### config.mk
export PLATFORM = asap7
export DESIGN_NAME = pe_scheduler
export DESIGN_NICKNAME = d
export VERILOG_FILES = /design/src/rtl/pe_scheduler.sv
export SDC_FILE = /design/constraint.sdc
export NUM_CORES = 1
export LEC_CHECK = 0
export BUFFER_PORTS_ARGS = -buffer_cell BUFx2_ASAP7_75t_R
export CAP_MARGIN = 30
export CORE_MARGIN = 0.5
export CORE_UTILIZATION = 52
export CORNER = BC
export DETAILED_ROUTE_END_ITERATION = 10
export PLACE_DENSITY = 0.82
export RECOVER_POWER = 50
export SLEW_MARGIN = 20
export SYNTH_ARGS = -nofsm -noshare
export SYNTH_HDL_FRONTEND = slang
export SYNTH_SLANG_ARGS = --single-unit
### constraint.sdc
# times in ps, capacitances in fF
create_clock -name i_clock -period 240 [get_ports i_clock]
set_clock_uncertainty 5 [all_clocks]
set_input_delay 12 -clock i_clock [delete_from_list [all_inputs] [get_ports i_clock]]
set_output_delay 12 -clock i_clock [all_outputs]
set_load 1 [all_outputs]
### src/rtl/pe_scheduler.sv
// pe_scheduler: sequences one dot product through an accumulating PE.
// Clears the PE, pairs activation/weight beats into it, waits out the PE
// latency, then holds the captured result on a valid/ready output until taken.
module pe_scheduler #(
    parameter int BW     = 8,
    parameter int KW     = 8,
    parameter int PE_LAT = 1
) (
    input  logic            i_clock,
    input  logic            i_reset,
    input  logic            i_start,
    input  logic [KW-1:0]   i_k_len,
    output logic            o_busy,
    input  logic            i_act_valid,
    output logic            o_act_ready,
    input  logic [BW-1:0]   i_activation,
    input  logic            i_wt_valid,
    output logic            o_wt_ready,
    input  logic [BW-1:0]   i_weight,
    output logic            o_pe_reset,
    output logic [BW-1:0]   o_pe_activation,
    output logic [BW-1:0]   o_pe_weight,
    input  logic [2*BW-1:0] i_pe_output,
    output logic [2*BW-1:0] o_result,
    output logic            o_result_valid,
    input  logic            i_result_ready
);

    // Drain counter must reach PE_LAT, so it needs room for PE_LAT+1 values.
    localparam int DW = $clog2(PE_LAT + 2);

    typedef enum logic [2:0] {
        IDLE,
        CLEAR,
        FEED,
        DRAIN,
        HOLD
    } state_t;

    state_t          state;
    state_t          next_state;
    logic [KW-1:0]   k_len;
    logic [KW-1:0]   count;
    logic [DW-1:0]   drain_count;
    logic            start_accept;
    logic            transfer;
    logic            capture;
    logic            pe_clear;

    // State register.
    always_ff @(posedge i_clock) begin
        if (i_reset) begin
            state <= IDLE;
        end else begin
            state <= next_state;
        end
    end

    // Next-state decode and per-state handshake/status outputs.
    always_comb begin
        next_state     = state;
        start_accept   = 1'b0;
        transfer       = 1'b0;
        capture        = 1'b0;
        pe_clear       = 1'b0;
        o_busy         = 1'b1;
        o_act_ready    = 1'b0;
        o_wt_ready     = 1'b0;
        o_result_valid = 1'b0;
        case (state)
            IDLE: begin
                o_busy = 1'b0;
                if (i_start && (i_k_len != '0)) begin
                    start_accept = 1'b1;
                    next_state   = CLEAR;
                end
            end
            CLEAR: begin
                pe_clear   = 1'b1;
                next_state = FEED;
            end
            FEED: begin
                // Each ready follows the other stream's valid, so a beat is
                // only taken when its partner is available in the same cycle.
                o_act_ready = i_wt_valid;
                o_wt_ready  = i_act_valid;
                transfer    = i_act_valid && i_wt_valid;
                if (transfer && (count == (k_len - KW'(1)))) begin
                    next_state = DRAIN;
                end
            end
            DRAIN: begin
                if (drain_count == DW'(PE_LAT)) begin
                    capture    = 1'b1;
                    next_state = HOLD;
                end
            end
            HOLD: begin
                o_result_valid = 1'b1;
                if (i_result_ready) begin
                    next_state = IDLE;
                end
            end
            default: begin
                next_state = IDLE;
            end
        endcase
    end

    // The PE is cleared by system reset as well as at the start of each job.
    assign o_pe_reset = i_reset || pe_clear;

    // Job length, transfer/drain counters, PE operand registers and result.
    always_ff @(posedge i_clock) begin
        if (i_reset) begin
            k_len           <= '0;
            count           <= '0;
            drain_count     <= '0;
            o_pe_activation <= '0;
            o_pe_weight     <= '0;
            o_result        <= '0;
        end else begin
            if (start_accept) begin
                k_len <= i_k_len;
                count <= '0;
            end else if (transfer) begin
                count <= count + KW'(1);
            end

            // Operands are presented for exactly one cycle per transfer and
            // forced to zero otherwise so idle cycles add nothing to the PE.
            o_pe_activation <= transfer ? i_activation : '0;
            o_pe_weight     <= transfer ? i_weight     : '0;

            if (state == DRAIN) begin
                drain_count <= drain_count + DW'(1);
            end else begin
                drain_count <= '0;
            end

            if (capture) begin
                o_result <= i_pe_output;
            end
        end
    end

endmodule

=== Word-level counts from Yosys, hierarchy flattened ===
Cells that the tools add are included.

* $add $sub $neg: 3
* Equal/unequal tests: 10
* Multiplexer cells: 15
* Bitwise gates (word level): 2
* Reduce and logical (&&, ||, !) cells: 10

{| class="wikitable"
|+ Operators by type and width
! operator !! count
|-
| case mux 3 bit (5 select lines) || 1
|-
| 2-to-1 mux 3 bit || 4
|-
| 2-to-1 mux 1 bit || 10
|-
| adder 8 x 1 -> 8 bit (second input constant) || 1
|-
| == test 8 bit || 1
|-
| inequality test 2 bit (second input constant) || 4
|-
| nonzero test 8 bit || 1
|-
| subtractor 8 x 1 -> 8 bit (second input constant) || 1
|-
| == test 3 x 2 -> 1 bit (second input constant) || 2
|-
| OR reduction 2 bit || 3
|-
| AND reduction 4 bit || 1
|-
| == test 3 x 1 -> 1 bit (second input constant) || 1
|-
| == test 3 bit (second input constant) || 1
|-
| logical AND 1 bit || 3
|-
| logical NOT 3 bit || 1
|-
| adder 2 x 1 -> 2 bit (second input constant) || 1
|-
| == test 2 x 1 -> 1 bit (second input constant) || 1
|-
| inverter 1 bit || 2
|-
| logical OR 1 bit || 1
|}

* Register bits: 53
* Input bits: 46
* Output and inout bits: 37
* Logic and storage cells: 47

=== Longest topological paths before layout ===
Gate-level depths: netlist of the first run.

* Depth after elaboration: 5
* Mapped depth: 8
* Mapped depth without buffers: 6

=== Worst setup path after synthesis of the first run ===
No wires, ideal clock.

* Path type: register -> register
* Start: reg state[2]
* End: reg count[7]
* Library setup time: 14.9 ps
* Arrival time: 200.9 ps
* Data required time: 220.1 ps
* Path slack: 19.2 ps
* Stages on the path, launching flop included: 8
* Path buffers: 1
* Clock period less this slack: 220.8 ps
* Cells stage by stage: DFFHQNx1 -> BUFx6f -> NAND2x2 -> OR4x2 -> OR5x1 -> OR3x1 -> XOR2x2 -> AND2x4

* Longest elaborated chain between the ends: 3
* Elaborated cells on any way between the ends: 5
* Those cells by class: 1 x eq/ne; 2 x mux; 2 x reduce/logical

{| class="wikitable"
|+ Ends and longest elaborated chain
! what !! line !! RTL
|-
| start: declaration || 40 || <nowiki>state_t state;</nowiki>
|-
| start signal: assignment || 55 || <nowiki>state <= next_state;</nowiki>
|-
| logical NOT 3 bit || 70 || <nowiki>case (state)</nowiki>
|-
| 2-to-1 mux 1 bit || 70 ||
|-
| OR reduction 2 bit (no line) || - ||
|-
| end signal: assignment || 127 || <nowiki>count <= count + KW'(1);</nowiki>
|-
| end: declaration || 43 || <nowiki>logic [KW-1:0] count;</nowiki>
|}

Parallel ways exist; a longest one is shown, timed or not.
A chain may end at the register's enable or synchronous reset.

=== Worst setup path after layout of the first run ===
Same ends and word-level chain as after synthesis.

==> results of run 1 <==
stage by stage:
step,hold slack [ps],std cells
finish,3.40,494
global route,2.79,494
CTS,-11.7,493
detailed placement,20.4,384
global placement,20.7,384
floorplan,1.73,250
state kept, by name, indices dropped and copies added (netlist names):
signal           flops
o_pe_activation      8
drain_count          2
count                8
k_len                8
o_result            16
o_pe_weight          8
state                3
tightest hold or removal path: cells and delay by family:
kind            cells  cell delay, ps
buf+inv             1              11
compound gates      3              43
report_power, final:
group / leakage [nW] / switching (W) / internal [W] / total, W
Combinational: 21.4 / 0.0000768 / 0.000109 / 0.000186
Sequential: 8.71 / 0.0000144 / 0.000353 / 0.000367
Clock: 0.587 / 0.000111 / 0.0000669 / 0.000178
final timing paths:
| kind | startpoint | to | slack (ps) |
|---|---|---|---|
| max | state[2]$_SDFFE_PP0P_ | count[7]$_SDFFE_PP0P_ | 19 |
| min | i_start | state[0]$_SDFFE_PP0P_ | 3 |
| max reg2reg | state[2]$_SDFFE_PP0P_ | count[7]$_SDFFE_PP0P_ | 19 |
| min reg2reg | count[4]$_SDFFE_PP0P_ | count[4]$_SDFFE_PP0P_ | 46 |
kinds of logic after synthesis:
logic type	share of synthesized area
flip-flops	0.467
AND/OR/NAND/NOR	0.271
adder cells (fa/ha/maj)	0.00396
buffers and inverters	0.0815
AO/OA/AOI/OAI	0.128
XOR/XNOR	0.0485
routing by layer:
metal  wire, um  global-route usage
M3          383               0.258
M4           59              0.0284
M5           29              0.0400
M7            0                   0
M6            0                   0
M2          252               0.236
Yosys cell counts (2+ instances only):
cell type  number
AO21x1          6
OA211x2        24
XNOR2x2         5
OR2x2           4
INVx1          40
NOR2x1          6
NAND2x1        34
OR4x1           2
DFFHQNx1       53
AND2x2         22
OA21x2          4
XOR2x2          5
AND3x1         12
BUFx6f          2
AND4x2          2
BUFx2           9
OR3x1           5
NOR3x1          2
AND4x1          3
final cells by class:
| class | instances | area, um^2 |
|---|---|---|
| Clock buffer | 7 | 0.671 |
| Clock inverter | 1 | 0.117 |
| Fill cell | 272 | 13.3 |
| Inverter | 40 | 1.75 |
| Multi-Input combinational cell | 146 | 14.9 |
| Sequential cell | 53 | 15.5 |
| Tap cell | 58 | 1.69 |
| Timing Repair Buffer | 189 | 13.8 |
==> flow_summary.ini, run 1 <==
[finish]
layout_commonest_cell = BUFx2
final_util = 0.784
antenna_cells = 0
drive_gt1_frac = 0.612
fin_nets = 481
stdcell_area_um2 = 48.4
final_cell_mix = 194 x BUFx2, 53 x DFFHQNx1, 40 x INVx1
area_growth_pct = 46.3

[cts]
cts_setup_buffers = 0
clockBufferDepth = 2
insertion_delay_ps = 43
hold_buffers = 101
htreeDepth = 2
cts_buffers = 5
clkSlewWorstSetupHoldPaths_ps = 36
cts_tree = done
ctsResizeCount = 0
root_buffer = BUFx2
cts_sinks = 53

[placement]
place_ws_ps = 20.9
place_area_um2 = 40.3
portBuffers = 82
gp_congestion = 0.519
post-dp-hpwl_um = 408

[critical_path]
cp_slowest_cell = DFFHQNx1
path_depth = 6
critPathBufInv = 0
max_stage_delay_ps = 50
path_max_fanout = 4
end_kind = flop
reg2reg_depth = 6
cp_top_family = simple AND/OR/NAND/NOR gates
path_cells = NAND2x2 > OR4x2 > OR5x1 > OR3x1 > XOR2x2 > AND2x4
required_ps = 270
worst_setup_path_start_kind = flop
critical_path_class = flop to flop
cp_data_arrival_time_ps = 251

[sta]
finalCriticalPeriod_ps = 221
finalHoldViolations = 0
rsz0062_at_grt = no
min_period_over_period = 0.922
setup_viol = 0
finalSetupTns_ps = 0
fin_ws_ps = 18.8
fmax_mhz = 4520
worst_slew_pin_slew_ps = 108
slew_headroom = 0.663
slew_violations = 0

[grt]
grt_pass1_wl_um = 1180
grt_pass1_vias = 2822
grt_start_max_net_pins = 34
track_usage = 0.117
overflow = 0

[logic_synthesis]
synthesis.area_um2 = 33.1
synth_cell_type_count = 29
yosysTopAreaCell = DFFHQNx1
ys_ff_latch = 53
ys.flop_type = DFFHQNx1
synth_warnings = 1
synth_fp_nets = 296
synth-async-reset-ratio = 0
yosysTopAreaCellShare = 0.467
synth-seq-area-share = 0.467
syn_avg_cell_area_um2 = 0.132
netlist_top_cells_area = DFFHQNx1 47%, NAND2x1 9.0%, OA211x2 8.5%, AND2x2 5.8%, INVx1 5.3%
syn_inst = 250

[min_path]
hold_path_class = input port to flop
min_path_cells = 4

[detailed_routing]
antenna_left = 0
dr.pass1.iters = 2
wl_per_cell_um = 1.47
drt-initial-drc-count = 58
drt-total-wl_um = 725
drc = 0
vias = 2807
avgViaCountPerCell = 5.68

[pwr]
powerDensity_nw_per_um2 = 15100
power_w = 0.000731
ir_worst_vdd_v = 0.00487
leakagePower_nw = 30.7

[floorplanning]
start_util = 0.536
num_rows = 29
die_w_um = 8.98
ios = 83
dieHeight_um = 8.98
coreArea_um2 = 61.7
die_area_um2 = 80.6

[outcome]
status = completed

[job]
drv_cap = 0
No activity file was read; power rests on OpenSTA's default activity.
==> run 2: changes to the inputs <==
--- a/config.mk
+++ b/config.mk
@@ -8,10 +8,10 @@
 export BUFFER_PORTS_ARGS = -buffer_cell BUFx2_ASAP7_75t_R
 export CAP_MARGIN = 30
 export CORE_MARGIN = 0.5
-export CORE_UTILIZATION = 52
+export CORE_UTILIZATION = 56
 export CORNER = BC
 export DETAILED_ROUTE_END_ITERATION = 10
-export PLACE_DENSITY = 0.82
+export PLACE_DENSITY = 0.87
 export RECOVER_POWER = 50
 export SLEW_MARGIN = 20
 export SYNTH_ARGS = -nofsm -noshare
==> constraint.sdc (replaced) <==
# times in ps, capacitances in fF
create_clock -name i_clock -period 270 [get_ports i_clock]
set_clock_uncertainty 5 [all_clocks]
set_input_delay 13.5 -clock i_clock [delete_from_list [all_inputs] [get_ports i_clock]]
set_output_delay 13.5 -clock i_clock [all_outputs]
set_load 1 [all_outputs]
==> flow_summary.ini, run 2 (synthesis gave the netlist of run 1 again) <==
[outcome]
status = completed

[sta]
worst_slew_pin_slew_ps = 112
setup_viol = 0
min_period_over_period = 0.817
slew_violations = 0
slew_headroom = 0.649
finalHoldViolations = 0
finalSetupTns_ps = 0
rsz0062_at_grt = no
finalCriticalPeriod_ps = 220
fmax_mhz = 4540

[placement]
dp.cells = 380
portBuffers = 82
gp_congestion = 0.510
post-dp-hpwl_um = 422

[finish]
largest_reg_flops = 16
layout_commonest_cell = BUFx2
drive_gt1_frac = 0.609
fin_nets = 477
antenna_cells = 0
final_cells = 488
largest-register = o_result
final_cell_mix = 191 x BUFx2, 53 x DFFHQNx1, 40 x INVx1
fillers = 241
area_growth_pct = 45.5

[cts]
ctsResizeCount = 0
clkSlewWorstSetupHoldPaths_ps = 35
clockBufferDepth = 2
htreeDepth = 2
root_buffer = BUFx2
cts_buffers = 5
cts_setup_buffers = 0
insertion_delay_ps = 43
cts_tree = done
cts_sinks = 53

[floorplanning]
die_w_um = 8.69
num_rows = 28
start_util = 0.575
dieHeight_um = 8.69
coreArea_um2 = 57.6
ios = 83
die_area_um2 = 75.5

[pwr]
powerDensity_nw_per_um2 = 13800
leakagePower_nw = 30.5
ir_worst_vdd_v = 0.00378

[grt]
overflow = 0
track_usage = 0.121
grt_start_max_net_pins = 34
grt_pass1_vias = 2767
grt_pass1_wl_um = 1180

[detailed_routing]
drt-total-wl_um = 771
antenna_left = 0
avgViaCountPerCell = 5.97
drc = 0
dr.pass1.iters = 4
m2_length_um = 244
dr_wl_m4_um = 61
drt-initial-drc-count = 37
wl_per_cell_um = 1.58
vias = 2915
m3_length_um = 431

[critical_path]
max_stage_delay_ps = 58
cp_top_family = simple AND/OR/NAND/NOR gates
worst_setup_path_start_kind = flop
cp_data_arrival_time_ps = 252
path_cells = OR4x2 > OR5x1 > OR3x1 > XOR2x2 > AND2x4
cp_slowest_cell = DFFHQNx1
path_max_fanout = 8
critPathBufInv = 0
critical_path_class = flop to flop
required_ps = 301
end_kind = flop

[job]
drv_cap = 0

[min_path]
hold_path_class = input port to flop
run 2: cell types whose count changed in the layout (fill, tap and decap cells not counted), sizes merged:
cell | before | now
BUF | 196 | 193
INV | 41 | 40
run 2: final timing paths:
| check | start | endpoint | slack [ps] | cells after the start |
|---|---|---|---|---|
| worst max register to register | state[1]$_SDFFE_PP0P_ | count[7]$_SDFFE_PP0P_ | 50 | 5 |
| worst min-delay path | i_act_valid | state[0]$_SDFFE_PP0P_ | 4 | 4 |
| worst min register to register | count[4]$_SDFFE_PP0P_ | count[4]$_SDFFE_PP0P_ | 47 | 2 |
| worst max-delay path | state[1]$_SDFFE_PP0P_ | count[7]$_SDFFE_PP0P_ | 50 | 5 |
run 2: worst register-to-register path: cells and delay by family, from the launching register on:
kind | cells | stage delay (ps)
xor+xnor | 1 | 26
simple gates | 4 | 125
flops | 1 | 58
run 2: timing repair:
item,4_1_cts,5_1_grt
endpoints found under the hold margin,41,2
setup endpoints to repair,0,0
hold buffers,98,2
run 2: routing by layer:
layer	GRT usage	vias up
M1	-	1167
M4	0.0369	53
M6	0	0
M2	0.220	1520
M5	0.0436	2
M7	0	-
M3	0.283	173
run 2: per-stage QoR:
stage                     total power, W  cell area, um^2  setup WS, ps  hold slack [ps]  utilization
final                           0.000666             48.2          49.5             3.56        0.837
after global routing            0.000681             48.2          43.5             2.91        0.837
after CTS                       0.000662             48.1          49.9           0.0343        0.835
after detailed placement        0.000473             40.0          50.6             23.4        0.695
after global placement          0.000472             40.0          52.3             23.4        0.695
after floorplan                 0.000444             33.1          49.2             3.23            -
run 2: area by class of cell:
type / count / area [um^2] / share of cell area
well taps: 56 / 1.63 / 0.0339
flip-flops and latches: 53 / 15.5 / 0.321
clock buffers: 8 / 0.904 / 0.0188
inverters: 40 / 1.75 / 0.0363
repair buffers: 185 / 13.5 / 0.280
multi-input cells: 146 / 14.9 / 0.310
run 2: power breakdown:
group	switching, W	internal, W
Sequential	0.0000145	0.000313
Clock	0.0000948	0.0000806
Combinational	0.0000672	0.0000961
==> run 3: changes to the inputs <==
--- a/config.mk
+++ b/config.mk
@@ -5,13 +5,14 @@
 export SDC_FILE = /design/constraint.sdc
 export NUM_CORES = 1
 export LEC_CHECK = 0
+export ABC_AREA = 1
 export BUFFER_PORTS_ARGS = -buffer_cell BUFx2_ASAP7_75t_R
 export CAP_MARGIN = 30
 export CORE_MARGIN = 0.5
-export CORE_UTILIZATION = 56
+export CORE_UTILIZATION = 48
 export CORNER = BC
 export DETAILED_ROUTE_END_ITERATION = 10
-export PLACE_DENSITY = 0.87
+export PLACE_DENSITY = 0.78
 export RECOVER_POWER = 50
 export SLEW_MARGIN = 20
 export SYNTH_ARGS = -nofsm -noshare
==> constraint.sdc (replaced) <==
# times in ps, capacitances in fF
create_clock -name i_clock -period 190 [get_ports i_clock]
set_clock_uncertainty 5 [all_clocks]
set_input_delay 9.5 -clock i_clock [delete_from_list [all_inputs] [get_ports i_clock]]
set_output_delay 9.5 -clock i_clock [all_outputs]
set_load 1 [all_outputs]
==> flow_summary.ini, run 3 <==
[critical_path]
cp_data_arrival_time_ps = 219
critical_path_class = flop to flop
path_max_fanout = 6
cp_top_family = flip-flops
end_kind = flop
cp_slowest_cell = DFFHQNx2
worst_setup_path_start_kind = flop
critPathBufInv = 0
path_cells = NAND3x2 > XOR2x2 > XOR2x2 > NAND3x1 > OAI21x1 > NAND3x1 > AOI21x1
max_stage_delay_ps = 57
required_ps = 218

[floorplanning]
num_rows = 32
die_area_um2 = 94.4
coreArea_um2 = 74.6
ios = 83
dieHeight_um = 9.72
die_w_um = 9.72
start_util = 0.488

[sta]
slew_headroom = 0.757
worst_slew_pin_slew_ps = 77.6
rsz0062_at_grt = yes
fmax_mhz = 5220
holdWs_ps = 1.07
fin_ws_ps = -1.42
min_period_over_period = 1.01
slew_violations = 0
setup_viol = 1
finalCriticalPeriod_ps = 191
finalHoldViolations = 0

[placement]
post-dp-hpwl_um = 487
portBuffers = 82
gp_congestion = 0.556

[logic_synthesis]
synth-seq-area-share = 0.424
ys_ff_latch = 53
synthSimpleGateAreaFrac = 0.247
synth_cell_type_count = 26
ys.flop_type = DFFHQNx1
synth_fp_nets = 329
synth_comb_area_leader = simple AND/OR/NAND/NOR gates
yosysTopAreaCellShare = 0.424
synth_warnings = 1
synth-xor-area-share = 0.0352
synth_common_cells = 58 x INVx1, 53 x DFFHQNx1, 48 x OA21x2
synthAdderAreaFrac = 0
netlist_top_cells_area = DFFHQNx1 42%, OA21x2 13%, AND3x1 7.0%, INVx1 7.0%, NOR2x1 3.4%
synth.most_common_cell = INVx1
yosysTopAreaCell = DFFHQNx1
synth_compound_area_frac = 0.205
syn_avg_cell_area_um2 = 0.129
synthesis.area_um2 = 36.5
syn_inst = 283
synth-async-reset-ratio = 0

[grt]
overflow = 0
grt_pass1_vias = 3270
grt_start_max_net_pins = 22
track_usage = 0.0982
grt_pass1_wl_um = 1260

[detailed_routing]
m3_length_um = 420
vias = 3168
drc = 0
drt-initial-drc-count = 36
drt-total-wl_um = 771
dr.pass1.iters = 3
dr_wl_m4_um = 61
antenna_left = 0
m2_length_um = 271
avgViaCountPerCell = 5.61
wl_per_cell_um = 1.36

[pwr]
power.internal_w = 0.000649
leakagePower_nw = 36.6
pwr-share-clk = 0.194
ir_worst_vdd_v = 0.00527
powerDensity_nw_per_um2 = 17100
netSwitchingPower_w = 0.000287
combPwrFrac = 0.315
sw_frac_of_total = 0.307
power_w = 0.000936
seqPwrFrac = 0.491

[finish]
largest_reg_flops = 16
fillers = 326
antenna_cells = 0
drive_gt1_frac = 0.611
fin_nets = 547
largest-register = o_result
layout_commonest_cell = BUFx2
area_growth_pct = 49.9
final_cell_mix = 211 x BUFx2, 58 x INVx1, 51 x DFFHQNx1

[job]
drv_cap = 0

[min_path]
hold_path_class = input port to flop

[cts]
root_buffer = BUFx2
cts_buffers = 5
cts_sinks = 53
htreeDepth = 2
cts_tree = done
clockBufferDepth = 2
clkSlewWorstSetupHoldPaths_ps = 35
cts_setup_buffers = 0
insertion_delay_ps = 43

[outcome]
violations = setup timing
status = complete, but fails checks
run 3: stage by stage:
step / TNS [ps] / utilization / instances / instance area [um^2] / setup slack, ps
2_1_floorplan: 0 / - / 283 / 36.5 / 1.06
3_3_place_gp: 0 / 0.603 / 435 / 45.0 / 1.03
3_5_place_dp: -1.61 / 0.603 / 435 / 45.0 / -1.61
4_1_cts: -0.580 / 0.711 / 545 / 53.1 / -0.580
5_1_grt: -8.67 / 0.732 / 565 / 54.6 / -8.55
6_report: -1.42 / 0.732 / 565 / 54.6 / -1.42
run 3: worst paths after layout:
path,from,to,slack (ps),depth (start not counted)
setup / recovery,k_len[1]$_SDFFE_PP0P_,state[0]$_SDFFE_PP0P_,-1,7
hold / removal,i_wt_valid,count[0]$_SDFFE_PP0P_,1,4
setup reg to reg,k_len[1]$_SDFFE_PP0P_,state[0]$_SDFFE_PP0P_,-1,7
hold reg to reg,drain_count[0]$_SDFF_PP0_,drain_count[0]$_SDFF_PP0_,41,1
run 3: metal layers:
metal  global-route usage  share of wire  vias to the layer above
M7                      0              0                        -
M2                  0.189           0.35                     1613
M4                 0.0296          0.079                       38
M5                 0.0268          0.022                        0
M1                      -              -                     1344
M6                      0              0                        0
M3                  0.225           0.54                      173
run 3: timing repair:
item	in CTS	in global routing
hold buffers	103	20
setup endpoints to repair	1	6
hold endpoints to repair	48	14
gates cloned	0	0
gates resized for setup	1	3
run 3: area by class of cell:
class	instances	area, um^2	area share
multi-input combinational	162	17.9	0.327
timing repair buffer	219	16.2	0.297
sequential	53	15.5	0.283
inverter	60	2.67	0.0488
tap	64	1.87	0.0342
clock buffer	6	0.437	0.00800
clock inverter	1	0.102	0.00187
run 3: kinds of logic (layout without fill, tap and decap cells):
kind of cell              count (synthesis)  count (layout)
AOI/OAI and AO/OA                        72              72
xor gates and xnor gates                  8               8
buffers and inverters                    68             286
DFF                                      53              53
and+or+nand+nor                          82              82
run 3: worst reg2reg max path, stage by stage, from the launching register on:
cell and delay (ps):
DFFHQNx2 57, NAND3x2 26, XOR2x2 31, XOR2x2 25
NAND3x1 9, OAI21x1 12, NAND3x1 9, AOI21x1 9
run 3: power groups by stage:
stage          clock network (W)  registers [W]  logic [W]
3_5_place_dp                   0       0.000475   0.000243
5_1_grt                 0.000189       0.000461   0.000309
6_report                0.000181       0.000460   0.000295
3_3_place_gp                   0       0.000475   0.000241
2_1_floorplan                  0       0.000476   0.000188
4_1_cts                 0.000180       0.000459   0.000283
